<file path="config.mk">
export PLATFORM = asap7
export DESIGN_NAME = data_check
export DESIGN_NICKNAME = d
export VERILOG_FILES = /design/src/rtl/data_check.sv
export SDC_FILE = /design/constraint.sdc
export NUM_CORES = 1
export LEC_CHECK = 0
export BUFFER_PORTS_ARGS = -buffer_cell BUFx4_ASAP7_75t_R
export CAP_MARGIN = 15
export CORE_UTILIZATION = 46
export CORNER = TC
export CTS_BUF_LIST = BUFx16f_ASAP7_75t_R
export DETAILED_ROUTE_END_ITERATION = 16
export PLACE_DENSITY = 0.67
export SYNTH_ARGS = -nofsm -noshare
export SYNTH_HDL_FRONTEND = slang
export SYNTH_SLANG_ARGS = --single-unit
</file>
<file path="constraint.sdc">
# times in ps, capacitances in fF
create_clock -name clk -period 1360 [get_ports clk]
set_input_delay 68 -clock clk [delete_from_list [all_inputs] [get_ports clk]]
set_output_delay 68 -clock clk [all_outputs]
set_load 5 [all_outputs]
</file>
<file path="src/rtl/data_check.sv">
// Receive-side checker for 10-bit PRBS test frames: HEAD comma, PRBS_LENGTH
// PRBS words, TAIL comma. Counts bit errors per frame and keeps frame totals.
module data_check #(
    parameter int unsigned             PRBS_LENGTH = 8,
    parameter logic [9:0]              COMMA       = 10'b1100110011,
    parameter int unsigned             POLY_LENGHT = 9,
    parameter int unsigned             POLY_TAP    = 5,
    parameter logic [POLY_LENGHT-1:0]  PRBS_SEED   = {POLY_LENGHT{1'b1}},
    parameter int unsigned             ERR_W       = 10,
    parameter int unsigned             CNT_W       = 16
) (
    input  logic             clk,
    input  logic             rst_n,
    input  logic             check_enable,
    input  logic [9:0]       data_in,
    output logic             in_frame,
    output logic             frame_done,
    output logic             frame_err,
    output logic             tail_err,
    output logic [ERR_W-1:0] bit_err_cnt,
    output logic [CNT_W-1:0] frame_cnt,
    output logic [CNT_W-1:0] err_frame_cnt
);

    localparam int unsigned WORD_W = 10;
    localparam int unsigned WCNT_W = (PRBS_LENGTH > 1) ? $clog2(PRBS_LENGTH) : 1;
    localparam int unsigned POP_W  = 4;
    localparam int unsigned SUM_W  = ERR_W + 1;

    typedef enum logic [1:0] {
        HUNT       = 2'd0,
        CHECK_PRBS = 2'd1,
        CHECK_TAIL = 2'd2
    } state_t;

    state_t                 state, state_d;
    logic [POLY_LENGHT-1:0] lfsr, lfsr_d, lfsr_step, lfsr_tmp;
    logic [WCNT_W-1:0]      wcnt, wcnt_d;
    logic [ERR_W-1:0]       acc, acc_d, acc_sat;
    logic [SUM_W-1:0]       acc_sum;
    logic [WORD_W-1:0]      exp_word, diff;
    logic [POP_W-1:0]       pop;
    logic                   fb;
    logic                   tail_bad;
    logic                   frame_done_d, frame_err_d, tail_err_d;
    logic [ERR_W-1:0]       bit_err_cnt_d;
    logic [CNT_W-1:0]       frame_cnt_d, err_frame_cnt_d;

    // Frame in progress: between HEAD detect and TAIL sample
    assign in_frame = (state == CHECK_PRBS) || (state == CHECK_TAIL);

    // Expected word from the current LFSR (10 serial steps) and the advanced LFSR
    always_comb begin
        lfsr_tmp = lfsr;
        exp_word = '0;
        fb       = 1'b0;
        for (int i = 0; i < WORD_W; i++) begin
            fb          = lfsr_tmp[POLY_LENGHT-1] ^ lfsr_tmp[POLY_TAP-1];
            lfsr_tmp    = {lfsr_tmp[POLY_LENGHT-2:0], fb};
            exp_word[i] = fb;
        end
        lfsr_step = lfsr_tmp;
    end

    // Bit-error count of the current word and saturating accumulation
    always_comb begin
        diff = data_in ^ exp_word;
        pop  = '0;
        for (int i = 0; i < WORD_W; i++) begin
            pop = pop + POP_W'(diff[i]);
        end
        acc_sum = {1'b0, acc} + SUM_W'(pop);
        acc_sat = acc_sum[ERR_W] ? {ERR_W{1'b1}} : acc_sum[ERR_W-1:0];
    end

    // Next-state and next-output logic
    always_comb begin
        state_d         = state;
        lfsr_d          = lfsr;
        wcnt_d          = wcnt;
        acc_d           = acc;
        tail_bad        = 1'b0;
        frame_done_d    = 1'b0;
        frame_err_d     = frame_err;
        tail_err_d      = tail_err;
        bit_err_cnt_d   = bit_err_cnt;
        frame_cnt_d     = frame_cnt;
        err_frame_cnt_d = err_frame_cnt;

        if (!check_enable) begin
            // Abort: partial frame is dropped without touching results
            state_d = HUNT;
        end else begin
            case (state)
                HUNT: begin
                    if (data_in == COMMA) begin
                        state_d = CHECK_PRBS;
                        lfsr_d  = PRBS_SEED;
                        wcnt_d  = '0;
                        acc_d   = '0;
                    end
                end
                CHECK_PRBS: begin
                    acc_d  = acc_sat;
                    lfsr_d = lfsr_step;
                    wcnt_d = wcnt + WCNT_W'(1);
                    if (wcnt == WCNT_W'(PRBS_LENGTH - 1)) begin
                        state_d = CHECK_TAIL;
                    end
                end
                CHECK_TAIL: begin
                    tail_bad      = (data_in != COMMA);
                    state_d       = HUNT;
                    frame_done_d  = 1'b1;
                    tail_err_d    = tail_bad;
                    frame_err_d   = (acc != '0) || tail_bad;
                    bit_err_cnt_d = acc;
                    if (!(&frame_cnt)) begin
                        frame_cnt_d = frame_cnt + CNT_W'(1);
                    end
                    if (frame_err_d && !(&err_frame_cnt)) begin
                        err_frame_cnt_d = err_frame_cnt + CNT_W'(1);
                    end
                end
                default: state_d = HUNT;
            endcase
        end
    end

    // State, datapath and result registers
    always_ff @(posedge clk or negedge rst_n) begin
        if (!rst_n) begin
            state         <= HUNT;
            lfsr          <= PRBS_SEED;
            wcnt          <= '0;
            acc           <= '0;
            frame_done    <= 1'b0;
            frame_err     <= 1'b0;
            tail_err      <= 1'b0;
            bit_err_cnt   <= '0;
            frame_cnt     <= '0;
            err_frame_cnt <= '0;
        end else begin
            state         <= state_d;
            lfsr          <= lfsr_d;
            wcnt          <= wcnt_d;
            acc           <= acc_d;
            frame_done    <= frame_done_d;
            frame_err     <= frame_err_d;
            tail_err      <= tail_err_d;
            bit_err_cnt   <= bit_err_cnt_d;
            frame_cnt     <= frame_cnt_d;
            err_frame_cnt <= err_frame_cnt_d;
        end
    end

endmodule

</file>
# After elaboration in Yosys (flattened, before gate mapping)
# Cells that the tools add are included.
# Widths: inputs -> output; s select.
# totals
in_bits	13
reg_bits	69
word_cells	70
out_inout_bits	46
# classes
n_eq_ne	8
reduce_logical	14
bitwise	12
add_sub_neg	13
muxes	13
# ops
operator	n
$add 16x1->16 const B	2
$reduce_and 16->1	2
$add 4x1->4	6
$mux 10	2
$pmux 10 s2	1
$pmux 9 s2	1
$add 10x4->11	1
$eq 10x10->1 const B	1
$ne 10x10->1 const B	1
$reduce_bool 10->1	1
$xor 1x1->1	10
$xor 10x10->10	1
$mux 9	1
$reduce_and 3->1	3
$mux 2	3
$pmux 3 s2	1
$add 3x1->4	1
$pmux 2 s2	1
$reduce_and 2->1	2
$add 2x1->3	1
$add 3x1->3 const B	1
$eq 3x3->1 const B	1
$mux 3	1
$ne 3x2->1 const B	1
other kinds (12)	14

# Longest topological paths before layout
# Gate-level depths: netlist of the first run.
# depth
depth_word	15
mapped_depth	15
ltp_nobuf	14

# Worst setup path before layout of the first run
# No wires, ideal clock.
# synth_timing
kind	reg2reg
startpoint	register lfsr[2]
endpoint	register acc[8]
synth_period_minus_slack_ps	683.4
setup_slack_ps	676.6
arrival_ps	674.9
path_buffers	1
stages_incl_launch_ff	16
required_ps	1351.5
setup_time_ps	8.5
path_cell_list	DFFASRHQNx1 BUFx2 XNOR2x2 XNOR2x2 FAx1 FAx1 INVx1 FAx1 FAx1 FAx1 NOR2x1 OR4x1 AO31x2 OR3x1 OR5x1 OA211x2
# synth_between
elab_chain_cells	13
word_cells_on_any_way	15
cone_classes	9 x add/sub; 2 x mux; 4 x bitwise
# synth_lines
element	line	rtl
start: declaration	37	logic [POLY_LENGHT-1:0] lfsr, lfsr_d, lfsr_step, lfsr_tmp;
start signal: assignment	145	lfsr <= lfsr_d;
$xor 1x1->1	58	fb = lfsr_tmp[POLY_LENGHT-1] ^ lfsr_tmp[POLY_TAP-1];
$xor 10x10->10 (*)	67	diff = data_in ^ exp_word;
$add 2x1->3	70	pop = pop + POP_W'(diff[i]);
$add 3x1->4	70	
$add 4x1->4 (3 in a row)	70	
$add 4x1->4 (*) (3 in a row)	70	
$add 10x4->11 (*)	72	acc_sum = {1'b0, acc} + SUM_W'(pop);
$mux 10 (*)	73	acc_sat = acc_sum[ERR_W] ? {ERR_W{1'b1}} : acc_sum[ERR_W-1:0];
$pmux 10 s2 (*)	94	case (state)
end signal: assignment	136	acc <= '0;
end signal: assignment	147	acc <= acc_d;
end: declaration	39	logic [ERR_W-1:0] acc, acc_d, acc_sat;
# Every way passes the cells marked *; elsewhere a longest branch is shown, timed or not.
# A chain may end at the register's enable or synchronous reset.

# Final worst setup path of the first run
# Same ends and word-level chain as after synthesis.

==> metrics.md, run 1 <==
| Metric | Value |
|---|---|
| Core ar. | 123 um2 |
| Initial Util | 46.9% |
| Routed length on M2 | 395 um |
| Fin area | 71.0 um2 |
| Reg area | 26.2 um2 |
| Peak supply drop | 1.45 mV |
| Initial DRC count | 63 |
| Mapped Area | 57.7 um2 |
| Total CTS buffers | 9 |
| Required @ worst endpoint | between 1000 and 1500 ps |
| Crit path kind | flop to flop |
| ANT nets after route | 0 |
| Register area share after synthesis | 45.3% |
| Drt wl/cell | 1.66 um |
| IO Pins | a little under 60 |
| DR WL M4 | 57 um |
| # DRC | 0 |
| Final hold viol count | 0 |
| H-tree levels | 3 |
| Multi-input gate area | 27.1 um2 |
| Status | complete, no violations |
| Vias | 3728 |
| Number of diodes | 0 |
| CTS tree | done |
| Die width | about 13 um |
| Most frequent cells in the layout | 73 x INVx1, 69 x DFFASRHQNx1, 69 x TIEHIx1, 58 x BUFx4, 39 x XNOR2x2 |
| Hold_ws | 43.5 ps |
| Worst hold path type | input port to asynchronous set/reset pin |
| Fin nets | roughly 530 |
| Clock tree buffer depth | 2 |
| Setup Fix Bufs, Post-CTS | 0 |
| Share of layout cells above drive strength 1 | 31.2% |
| First-pass GRT wire length | about 1700 um |
| Clock Root Buffer | BUFx16f |
| GP Congestion | 0.511 |
| Commonest non-fill, non-tap cell in the layout | INVx1 |
| Fraction of registers with async set/reset | 100% |
| Die Footprint | roughly 170 um2 |
| Global Route Usage Sum | under 10% |
| CP max FO | 7 |
| Syn Inst Count | approximately 390 |
| PwrDens | 2080 mW/mm2 |
| Drt pass-1 iters | 4 |
| Remaining global-route overflow | 0 |
| Main flop type after synthesis | DFFASRHQNx1 |
| Crit path DAT | 763 ps |
| #FFs+latches synth | 69 |
| Endpoints failing setup | 0 |
| Clock transition at path regs | 10 ps |
| CP Launch Type | flop |
| Dpl hpwl | 726 um |
| Skew-Pair Late Insertion Delay | 48 ps |
| Input/output buffers | 58 |
| Period minus WS final | 723 ps |
| Relative max-transition margin | 28.5% |
| Vias in the first global route | between 3000 and 4000 |
| Cell leakage power | about 55 nW |
| RSZ-0062 raised after global routing | no |
| CP endpoint kind | flop |
| Sum Neg Setup Slack | 0 ps |
| PostCTS Resize Cnt | 0 |
| Max Freq | 1380 MHz |
| Post-DR vias/cell | about 6.3 |
| Yosys warns | 1 |
| Pins Over Slew Limit | 0 |
| Period Utilization, post-route | 53.2% |
| Post-CTS Hold Fix Bufs | 0 |
| M3 wire length | 487 um |
| Clock sink count | just under 70 |
| Total Wirelength | slightly below 1000 um |
| Slew @ Worst Pin | 229 ps |
| Area Growth Syn to Fin | 23.0% |
| Cell variety after synth | 35 |
| # Max-Cap Violations | 0 |
| Row count | 41 |
| Placed instance area | 67.7 um2 |
| Skew final | 3.94 ps |
| Die Height | around 13 um |
| Avg Cell Area, Syn | 0.150 um2 |
| Largest net degree at the start of global routing | 70 |
| FILL cells | 644 |
[cells by family (layout without fill, tap and decap cells)]
logic type	Yosys count	in the layout	share of synthesized area, %
other cells	1	69	0.0758
simple gates	96	96	15.8
fa+ha+maj	9	9	2.93
xor+xnor	48	48	13.5
flops	69	69	45.3
compound gates	74	74	14.8
buf+inv	88	145	7.68
[per-stage QoR]
stage                     cells  utilization [%]  total power, mW  worst slack [ps]
after floorplan             453                -           0.0696               677
after global placement      576             55.0           0.0752               652
after detailed placement    576             55.0           0.0753               638
after CTS                   592             57.7            0.149               634
after global routing        592             57.7            0.153               608
final                       592             57.7            0.148               637
[Yosys cell counts (10+ instances only)]
cell type | instances | area, um2
INVx1 | 71 | 3.11
OR3x1 | 22 | 1.92
OAI21x1 | 11 | 1.28
AO21x1 | 16 | 1.40
AOI22x1 | 10 | 1.46
NOR2x1 | 13 | 1.14
XNOR2x2 | 39 | 6.25
NAND2x1 | 16 | 1.40
DFFASRHQNx1 | 69 | 26.2
OA21x2 | 20 | 2.04
OR4x1 | 12 | 1.22
BUFx2 | 15 | 1.09
[sequential cells by signal, summed over array words and instances (netlist names)]
signal         count
err_frame_cnt     16
frame_cnt         16
acc               10
bit_err_cnt       10
lfsr               9
wcnt               3
state              2
frame_done         1
frame_err          1
tail_err           1
[critical path, stage by stage (launching register included)]
cell and delay, ps:
DFFASRHQNx1 81, XNOR2x2 43, XNOR2x2 39, FAx1 78
FAx1 57, INVx1 21, FAx1 62, FAx1 41
FAx1 55, NOR2x1 24, OR4x1 47, AO31x2 31
OR3x1 47, OR5x1 50, OA211x2 38
[final timing paths]
check	depth (start not counted)	from	to	slack (ps)
max	14	lfsr[2]$_DFFE_PN1P_	acc[8]$_DFFE_PN0P_	637
min	1	rst_n	err_frame_cnt[4]$_DFFE_PN0P_	43
max reg2reg	14	lfsr[2]$_DFFE_PN1P_	acc[8]$_DFFE_PN0P_	637
min reg2reg	1	frame_err$_DFFE_PN0P_	frame_err$_DFFE_PN0P_	57
max in group asynchronous	1	rst_n	lfsr[0]$_DFFE_PN1P_	1221
min in group clk	1	frame_err$_DFFE_PN0P_	frame_err$_DFFE_PN0P_	57
[power by group]
part | switching (mW) | leakage, nW | internal, mW | total [mW]
clock | 0.0268 | 4.99 | 0.0466 | 0.0734
sequential | 0.00204 | 12.1 | 0.0464 | 0.0485
combinational | 0.0143 | 38.0 | 0.0117 | 0.0261
[metal layers]
layer  GRT usage (%)  vias up  part of all wire [%]
M7                 0        -                     0
M1                 -     1406                     -
M6                 0        0                     0
M4              2.08       51                   5.8
M2              16.5     2095                    40
M3              13.6      176                    50
M5              3.73        0                   4.3
[layout make-up]
cell class	count	area share [%]
clock buffer	9	4.07
clock inverter	7	0.595
inverter	71	4.37
multi-input combinational	227	38.2
sequential	69	36.8
tap	82	3.37
tie	69	4.25
timing repair buffer	58	8.34
Power figures use the tool's default switching activity.
==> run 2: changes to the inputs <==
Settings changed: ABC_AREA from default to 1.
Clock period 1360 ps to 760 ps, I/O delays scaled along.
==> metrics.md, run 2 <==
| Metric | Value |
|---|---|
| Die Footprint | 190 um2 |
| M3 wire length | 570 um |
| Placed instance area | ~75 um2 |
| Worst hold path type | input port to asynchronous set/reset pin |
| Main flop type after synthesis | DFFASRHQNx1 |
| Clock sink count | 69 |
| # DRC | 0 |
| Number of diodes | 0 |
| Sum Neg Setup Slack | 0 ps |
| Top cells by count, synth | 69 x DFFASRHQNx1, 69 x INVx1, 38 x NAND2x1 |
| Peak supply drop | 5.37 mV |
| H-tree levels | 3 |
| Die Height | 13.8 um |
| Post-CTS Hold Fix Bufs | 0 |
| Cell leakage power | 59.9 nW |
| Largest regs | err_frame_cnt x16, frame_cnt x16 |
| DP Worst Slack | 79.2 ps |
| Relative max-transition margin | 36.3% |
| Initial Util | 47.0% |
| Skew-Pair Late Insertion Delay | about 48 ps |
| Slew @ Worst Pin | 204 ps |
| Setup Fix Bufs, Post-CTS | 0 |
| Share of layout cells above drive strength 1 | 35.8% |
| Cell variety after synth | 40 |
| #FFs+latches synth | 69 |
| Crit path kind | flop to flop |
| Synth top area share | 40.9% |
| Mapped Area | 64.0 um2 |
| Final hold viol count | 0 |
| GP Congestion | roughly 0.5 |
| Fraction of registers with async set/reset | 100% |
| Register area share after synthesis | 40.9% |
| Status | complete, no violations |
| R2R depth | 17 |
| Synth area leader | DFFASRHQNx1 |
| Drt pass-1 iters | 3 |
| Die width | between 10 and 15 um |
| # Max-Cap Violations | 0 |
| Fin nets | 578 |
| Vias | 3979 |
| Period Utilization, post-route | 89.8% |
| FILL cells | between 700 and 800 |
| Reg area | 26.2 um2 |
| Syn Inst Count | about 430 |
| Global Route Usage Sum | approximately 7.3% |
| Initial DRC count | 62 |
| Input/output buffers | just under 60 |
| Remaining global-route overflow | 0 |
| Total Wirelength | 1070 um |
| Area Growth Syn to Fin | 22.4% |
| Most frequent cells in the layout | 72 x INVx1, 69 x DFFASRHQNx1, 69 x TIEHIx1, 58 x BUFx4, 38 x NAND2x1 |
| CP endpoint kind | flop |
| CTS tree | done |
| CP Launch Type | flop |
| Yosys warns | 1 |
| Flop pwr share | 16.8% |
| PwrDens | 11000 mW/mm2 |
| DR WL M4 | 68 um |
| Largest net degree at the start of global routing | 70 |
| Comb pwr share | 68.2% |
| Row count | 43 |
| Reg2Reg Setup Slack | about 78 ps |
| Endpoints failing setup | 0 |
| Pins Over Slew Limit | 0 |
| Max Freq | 1470 MHz |
| Skew final | about 4.5 ps |
| Setup WS post-layout | 77.5 ps |
| Clock transition at path regs | 11 ps |
| Top layer in use | M5 |
| Period minus WS final | 682 ps |
| Vias in the first global route | 3805 |
| Reg2reg end | acc[8]$_DFFE_PN0P_ |
| Top cells by area, synth | DFFASRHQNx1 41%, XOR2x2 9.0%, NAND2x2 5.9% |
| Worst flop-to-flop path startpoint | lfsr[1]$_DFFE_PN1P_ |
| Routed length on M2 | 396 um |
| CP max FO | 4 |
| Clock Root Buffer | BUFx16f |
| Int Pwr | between 0.5 and 0.6 mW |
| Required @ worst endpoint | 783 ps |
| First-pass GRT wire length | 1800 um |
| Commonest non-fill, non-tap cell in the layout | INVx1 |
| Core ar. | around 140 um2 |
| Avg Cell Area, Syn | approximately 0.15 um2 |
| Clock power share | approximately 15% |
| PostCTS Resize Cnt | 0 |
| Net Switching | 0.357 mW |
| Dpl hpwl | 821 um |
| Switch share | 41.3% |
| Post-DR vias/cell | 6.14 |
| Drt wl/cell | approximately 1.7 um |
| ANT nets after route | 0 |
| Clock tree buffer depth | 2 |
| RSZ-0062 raised after global routing | no |
| Total CTS buffers | 9 |
| IO Pins | 59 |
| Multi-input gate area | 33.0 um2 |
| Fin area | 78.3 um2 |
| Crit path DAT | just over 700 ps |
## run 2: cell types whose count changed after synthesis, sizes merged, moves of 6 or more
cell | before | now
NAND2 | 17 | 64
XNOR2 | 44 | 5
XOR2 | 4 | 37
NOR2 | 13 | 41
OR3 | 26 | 1
INV | 71 | 84
OA21 | 20 | 9
BUF | 17 | 7
AOI21 | 4 | 13
OR4 | 12 | 4
NAND3 | 0 | 7
OAI21 | 11 | 4
AO21 | 16 | 22
OR5 | 6 | 0
## run 2: kinds of logic (layout without fill, tap and decap cells)
family          count (synthesis)  in the layout  synth area share, %
xor+xnor                       42             42                 10.6
fa+ha+maj                       8              8                 2.44
simple gates                  145            145                 26.3
buf+inv                        91            160                 7.41
flops                          69             69                 40.9
compound gates                 69             69                 12.3
other cells                     1             69               0.0684
## run 2: worst max-delay path by stage
stage | start | end | slack (ps)
3_3_place_gp | lfsr[1]$_DFFE_PN1P_ | acc[8]$_DFFE_PN0P_ | 89
6_report | lfsr[1]$_DFFE_PN1P_ | acc[8]$_DFFE_PN0P_ | 78
5_1_grt | lfsr[1]$_DFFE_PN1P_ | acc[8]$_DFFE_PN0P_ | 56
3_5_place_dp | lfsr[1]$_DFFE_PN1P_ | acc[8]$_DFFE_PN0P_ | 79
2_1_floorplan | lfsr[1]$_DFFE_PN1P_ | acc[8]$_DFFE_PN0P_ | 111
4_1_cts | lfsr[1]$_DFFE_PN1P_ | acc[8]$_DFFE_PN0P_ | 77
## run 2: cell type report
class / count / share of cell area [%]
multi-input combinational: 264 / 42.2
sequential: 69 / 33.4
timing repair buffer: 61 / 8.12
inverter: 84 / 5.12
tie: 69 / 3.86
clock buffer: 9 / 3.69
tap: 86 / 3.20
clock inverter: 6 / 0.391
## run 2: routing by layer
metal / vias to the layer above / track usage [%]
M1: 1488 / -
M2: 2251 / 15.7
M3: 194 / 15.3
M4: 46 / 2.01
M5: 0 / 2.77
M6: 0 / 0
M7: - / 0
## run 2: through the flow
step	cells	total power [mW]	utilization, %	hold WS (ps)
after floorplan	493	0.678	-	11.3
after global placement	630	0.732	54.9	57.5
after detailed placement	633	0.737	55.2	57.9
after CTS	648	0.867	57.5	27.9
after global routing	648	0.901	57.5	28.4
final	648	0.864	57.5	19.7
## run 2: critical path, cell delays in order, from the launching register on
cell         delay (ps)
DFFASRHQNx1          71
XOR2x2               40
XOR2x2               37
XNOR2x2              38
FAx1                 63
FAx1                 51
INVx1                21
FAx1                 65
FAx1                 55
FAx1                 35
INVx1                20
NOR2x1               18
OA21x2               29
NAND2x1              22
NOR2x1               26
NAND2x1              30
NOR2x1               20
OAI22x1              15
## run 2: power by group through the flow
stage,Sequential [mW],Clock [mW],Combinational (mW)
4_1_cts,0.145,0.131,0.591
6_report,0.145,0.130,0.589
5_1_grt,0.147,0.135,0.619
3_3_place_gp,0.146,0,0.586
3_5_place_dp,0.147,0,0.591
2_1_floorplan,0.144,0,0.535
==> run 3: changes to the inputs <==
Settings changed: ABC_AREA 1 to default.
==> metrics.md, run 3 (same netlist as run 1, synthesis figures left out) <==
| Metric | Value |
|---|---|
| Status | complete, no violations |
| Share of layout cells above drive strength 1 | 31.5% |
| Net Switching | 0.0776 mW |
| First-pass GRT wire length | between 1500 and 2000 um |
| Area Growth Syn to Fin | 23.1% |
| Clock Root Buffer | BUFx16f |
| # DRC | 0 |
| GP Congestion | 0.511 |
| CTS tree | done |
| RSZ-0062 raised after global routing | no |
| Commonest non-fill, non-tap cell in the layout | INVx1 |
| Comb pwr share | 17.7% |
| Skew final | 4.89 ps |
| Hold_ws | around 19 ps |
| Int Pwr | 0.187 mW |
| Required @ worst endpoint | ~800 ps |
| DP Worst Slack | between 40 and 50 ps |
| Drt pass-1 iters | 4 |
| Row count | slightly above 40 |
| Setup Fix Bufs, Post-CTS | 0 |
| Peak supply drop | roughly 2.3 mV |
| Post-CTS Hold Fix Bufs | 0 |
| Final hold viol count | 0 |
| Relative max-transition margin | a little under a third |
| Clock power share | between 40 and 50% |
| Initial Util | 46.9% |
| Fin nets | 526 |
| PwrDens | 3730 mW/mm2 |
| Worst hold path type | input port to asynchronous set/reset pin |
| Most frequent cells in the layout | 72 x INVx1, 69 x DFFASRHQNx1, 69 x TIEHIx1, 58 x BUFx4, 39 x XNOR2x2 |
| IO Pins | 59 |
| Skew-Pair Late Insertion Delay | 49 ps |
| Crit path kind | flop to flop |
| Crit path DAT | 763 ps |
| Largest regs | err_frame_cnt x16, frame_cnt x16 |
| Endpoints failing setup | 0 |
| Period minus WS final | approximately 720 ps |
| Initial DRC count | 102 |
| Die width | roughly 13 um |
| FILL cells | 681 |
| Worst flop-to-flop path startpoint | lfsr[8]$_DFFE_PN1P_ |
| Input/output buffers | 58 |
| Die Height | 13.2 um |
| PostCTS Resize Cnt | 0 |
| Die Footprint | approximately 170 um2 |
| CP endpoint kind | flop |
| CP max FO | 7 |
| Vias | 3773 |
| Sum Neg Setup Slack | 0 ps |
| Setup WS post-layout | 35.9 ps |
| Dpl hpwl | 745 um |
| Pins Over Slew Limit | 0 |
| H-tree levels | 3 |
| Max Freq | 1380 MHz |
| Number of diodes | 0 |
| Core ar. | 123 um2 |
| Flop pwr share | 32.7% |
| Slew @ Worst Pin | 223 ps |
| Reg2Reg Setup Slack | 36 ps |
| Clock transition at path regs | 10 ps |
| ANT nets after route | 0 |
| Clock tree buffer depth | 2 |
| Period Utilization, post-route | 95.3% |
| Post-DR vias/cell | 6.36 |
| Total CTS buffers | 9 |
| Vias in the first global route | 3614 |
| Largest net degree at the start of global routing | 70 |
| Drt wl/cell | 1.70 um |
| # Max-Cap Violations | 0 |
| Reg2reg end | acc[8]$_DFFE_PN0P_ |
| R2R depth | 14 |
| Cell leakage power | between 50 and 60 nW |
| Total Wirelength | between 1000 and 1500 um |
| Core Util, Final | 57.7% |
| CP Launch Type | flop |
| Switch share | 29.3% |
| Clock sink count | 69 |
| Global Route Usage Sum | 7.33% |
| Remaining global-route overflow | 0 |
==> run 3: cell types whose count changed in the layout (fill, tap and decap cells not counted), moves of 9 or more <==
cell / before / now
AOI21x1: 13 / 4
NAND2x1: 38 / 16
NAND2x2: 26 / 1
NOR2x1: 31 / 13
NOR2x2: 10 / 0
OA21x2: 9 / 20
OR3x1: 1 / 22
XNOR2x2: 5 / 39
XOR2x2: 36 / 4
==> run 3: power by group through the flow <==
stage / registers (mW) / logic (mW) / clock network, mW
detailed placement: 0.0881 / 0.0469 / 0
finish: 0.0868 / 0.0469 / 0.131
global placement: 0.0880 / 0.0466 / 0
global route: 0.0870 / 0.0493 / 0.137
floorplan: 0.0870 / 0.0375 / 0
CTS: 0.0868 / 0.0471 / 0.132
==> run 3: worst max path at each step <==
stage | start | end | slack (ps) | depth (start not counted)
2_1_floorplan | lfsr[2]$_DFFE_PN1P_ | acc[8]$_DFFE_PN0P_ | 77 | 15
3_3_place_gp | lfsr[8]$_DFFE_PN1P_ | acc[8]$_DFFE_PN0P_ | 55 | 14
3_5_place_dp | lfsr[8]$_DFFE_PN1P_ | acc[8]$_DFFE_PN0P_ | 42 | 14
4_1_cts | lfsr[8]$_DFFE_PN1P_ | acc[8]$_DFFE_PN0P_ | 38 | 14
5_1_grt | lfsr[8]$_DFFE_PN1P_ | acc[8]$_DFFE_PN0P_ | 4 | 14
6_report | lfsr[8]$_DFFE_PN1P_ | acc[8]$_DFFE_PN0P_ | 36 | 14
==> run 3: area by class of cell <==
cell class              instances  area (um2)  share of cell area [%]
inverters                      71        3.11                    4.37
clock buffers                   9        2.89                    4.06
clock inverters                 7       0.423                   0.595
multi-input cells             227        27.1                    38.1
flip-flops and latches         69        26.2                    36.8
tie cells                      69        3.02                    4.25
well taps                      82        2.39                    3.36
repair buffers                 59        6.01                    8.45
==> run 3: stage by stage <==
step / power (mW) / cell area (um2) / std cells
finish: 0.265 / 71.1 / 593
global route: 0.273 / 71.1 / 593
CTS: 0.266 / 71.1 / 593
detailed placement: 0.135 / 67.8 / 577
global placement: 0.135 / 67.8 / 577
floorplan: 0.125 / 60.7 / 453
==> run 3: critical path, stage by stage, from the launching register on <==
cell and delay (ps):
DFFASRHQNx1 78, XNOR2x2 40, XNOR2x2 39, FAx1 81
FAx1 57, INVx1 21, FAx1 61, FAx1 41
FAx1 56, NOR2x1 24, OR4x1 48, AO31x2 31
OR3x1 46, OR5x1 50, OA211x2 39
==> run 3: layer usage <==
layer	up-vias	GRT usage [%]	wire length, um
M1	1408	-	-
M2	2135	16.5	399
M3	187	14.5	508
M4	43	1.92	58
M5	0	3.21	39
M6	0	0	0
M7	-	0	0
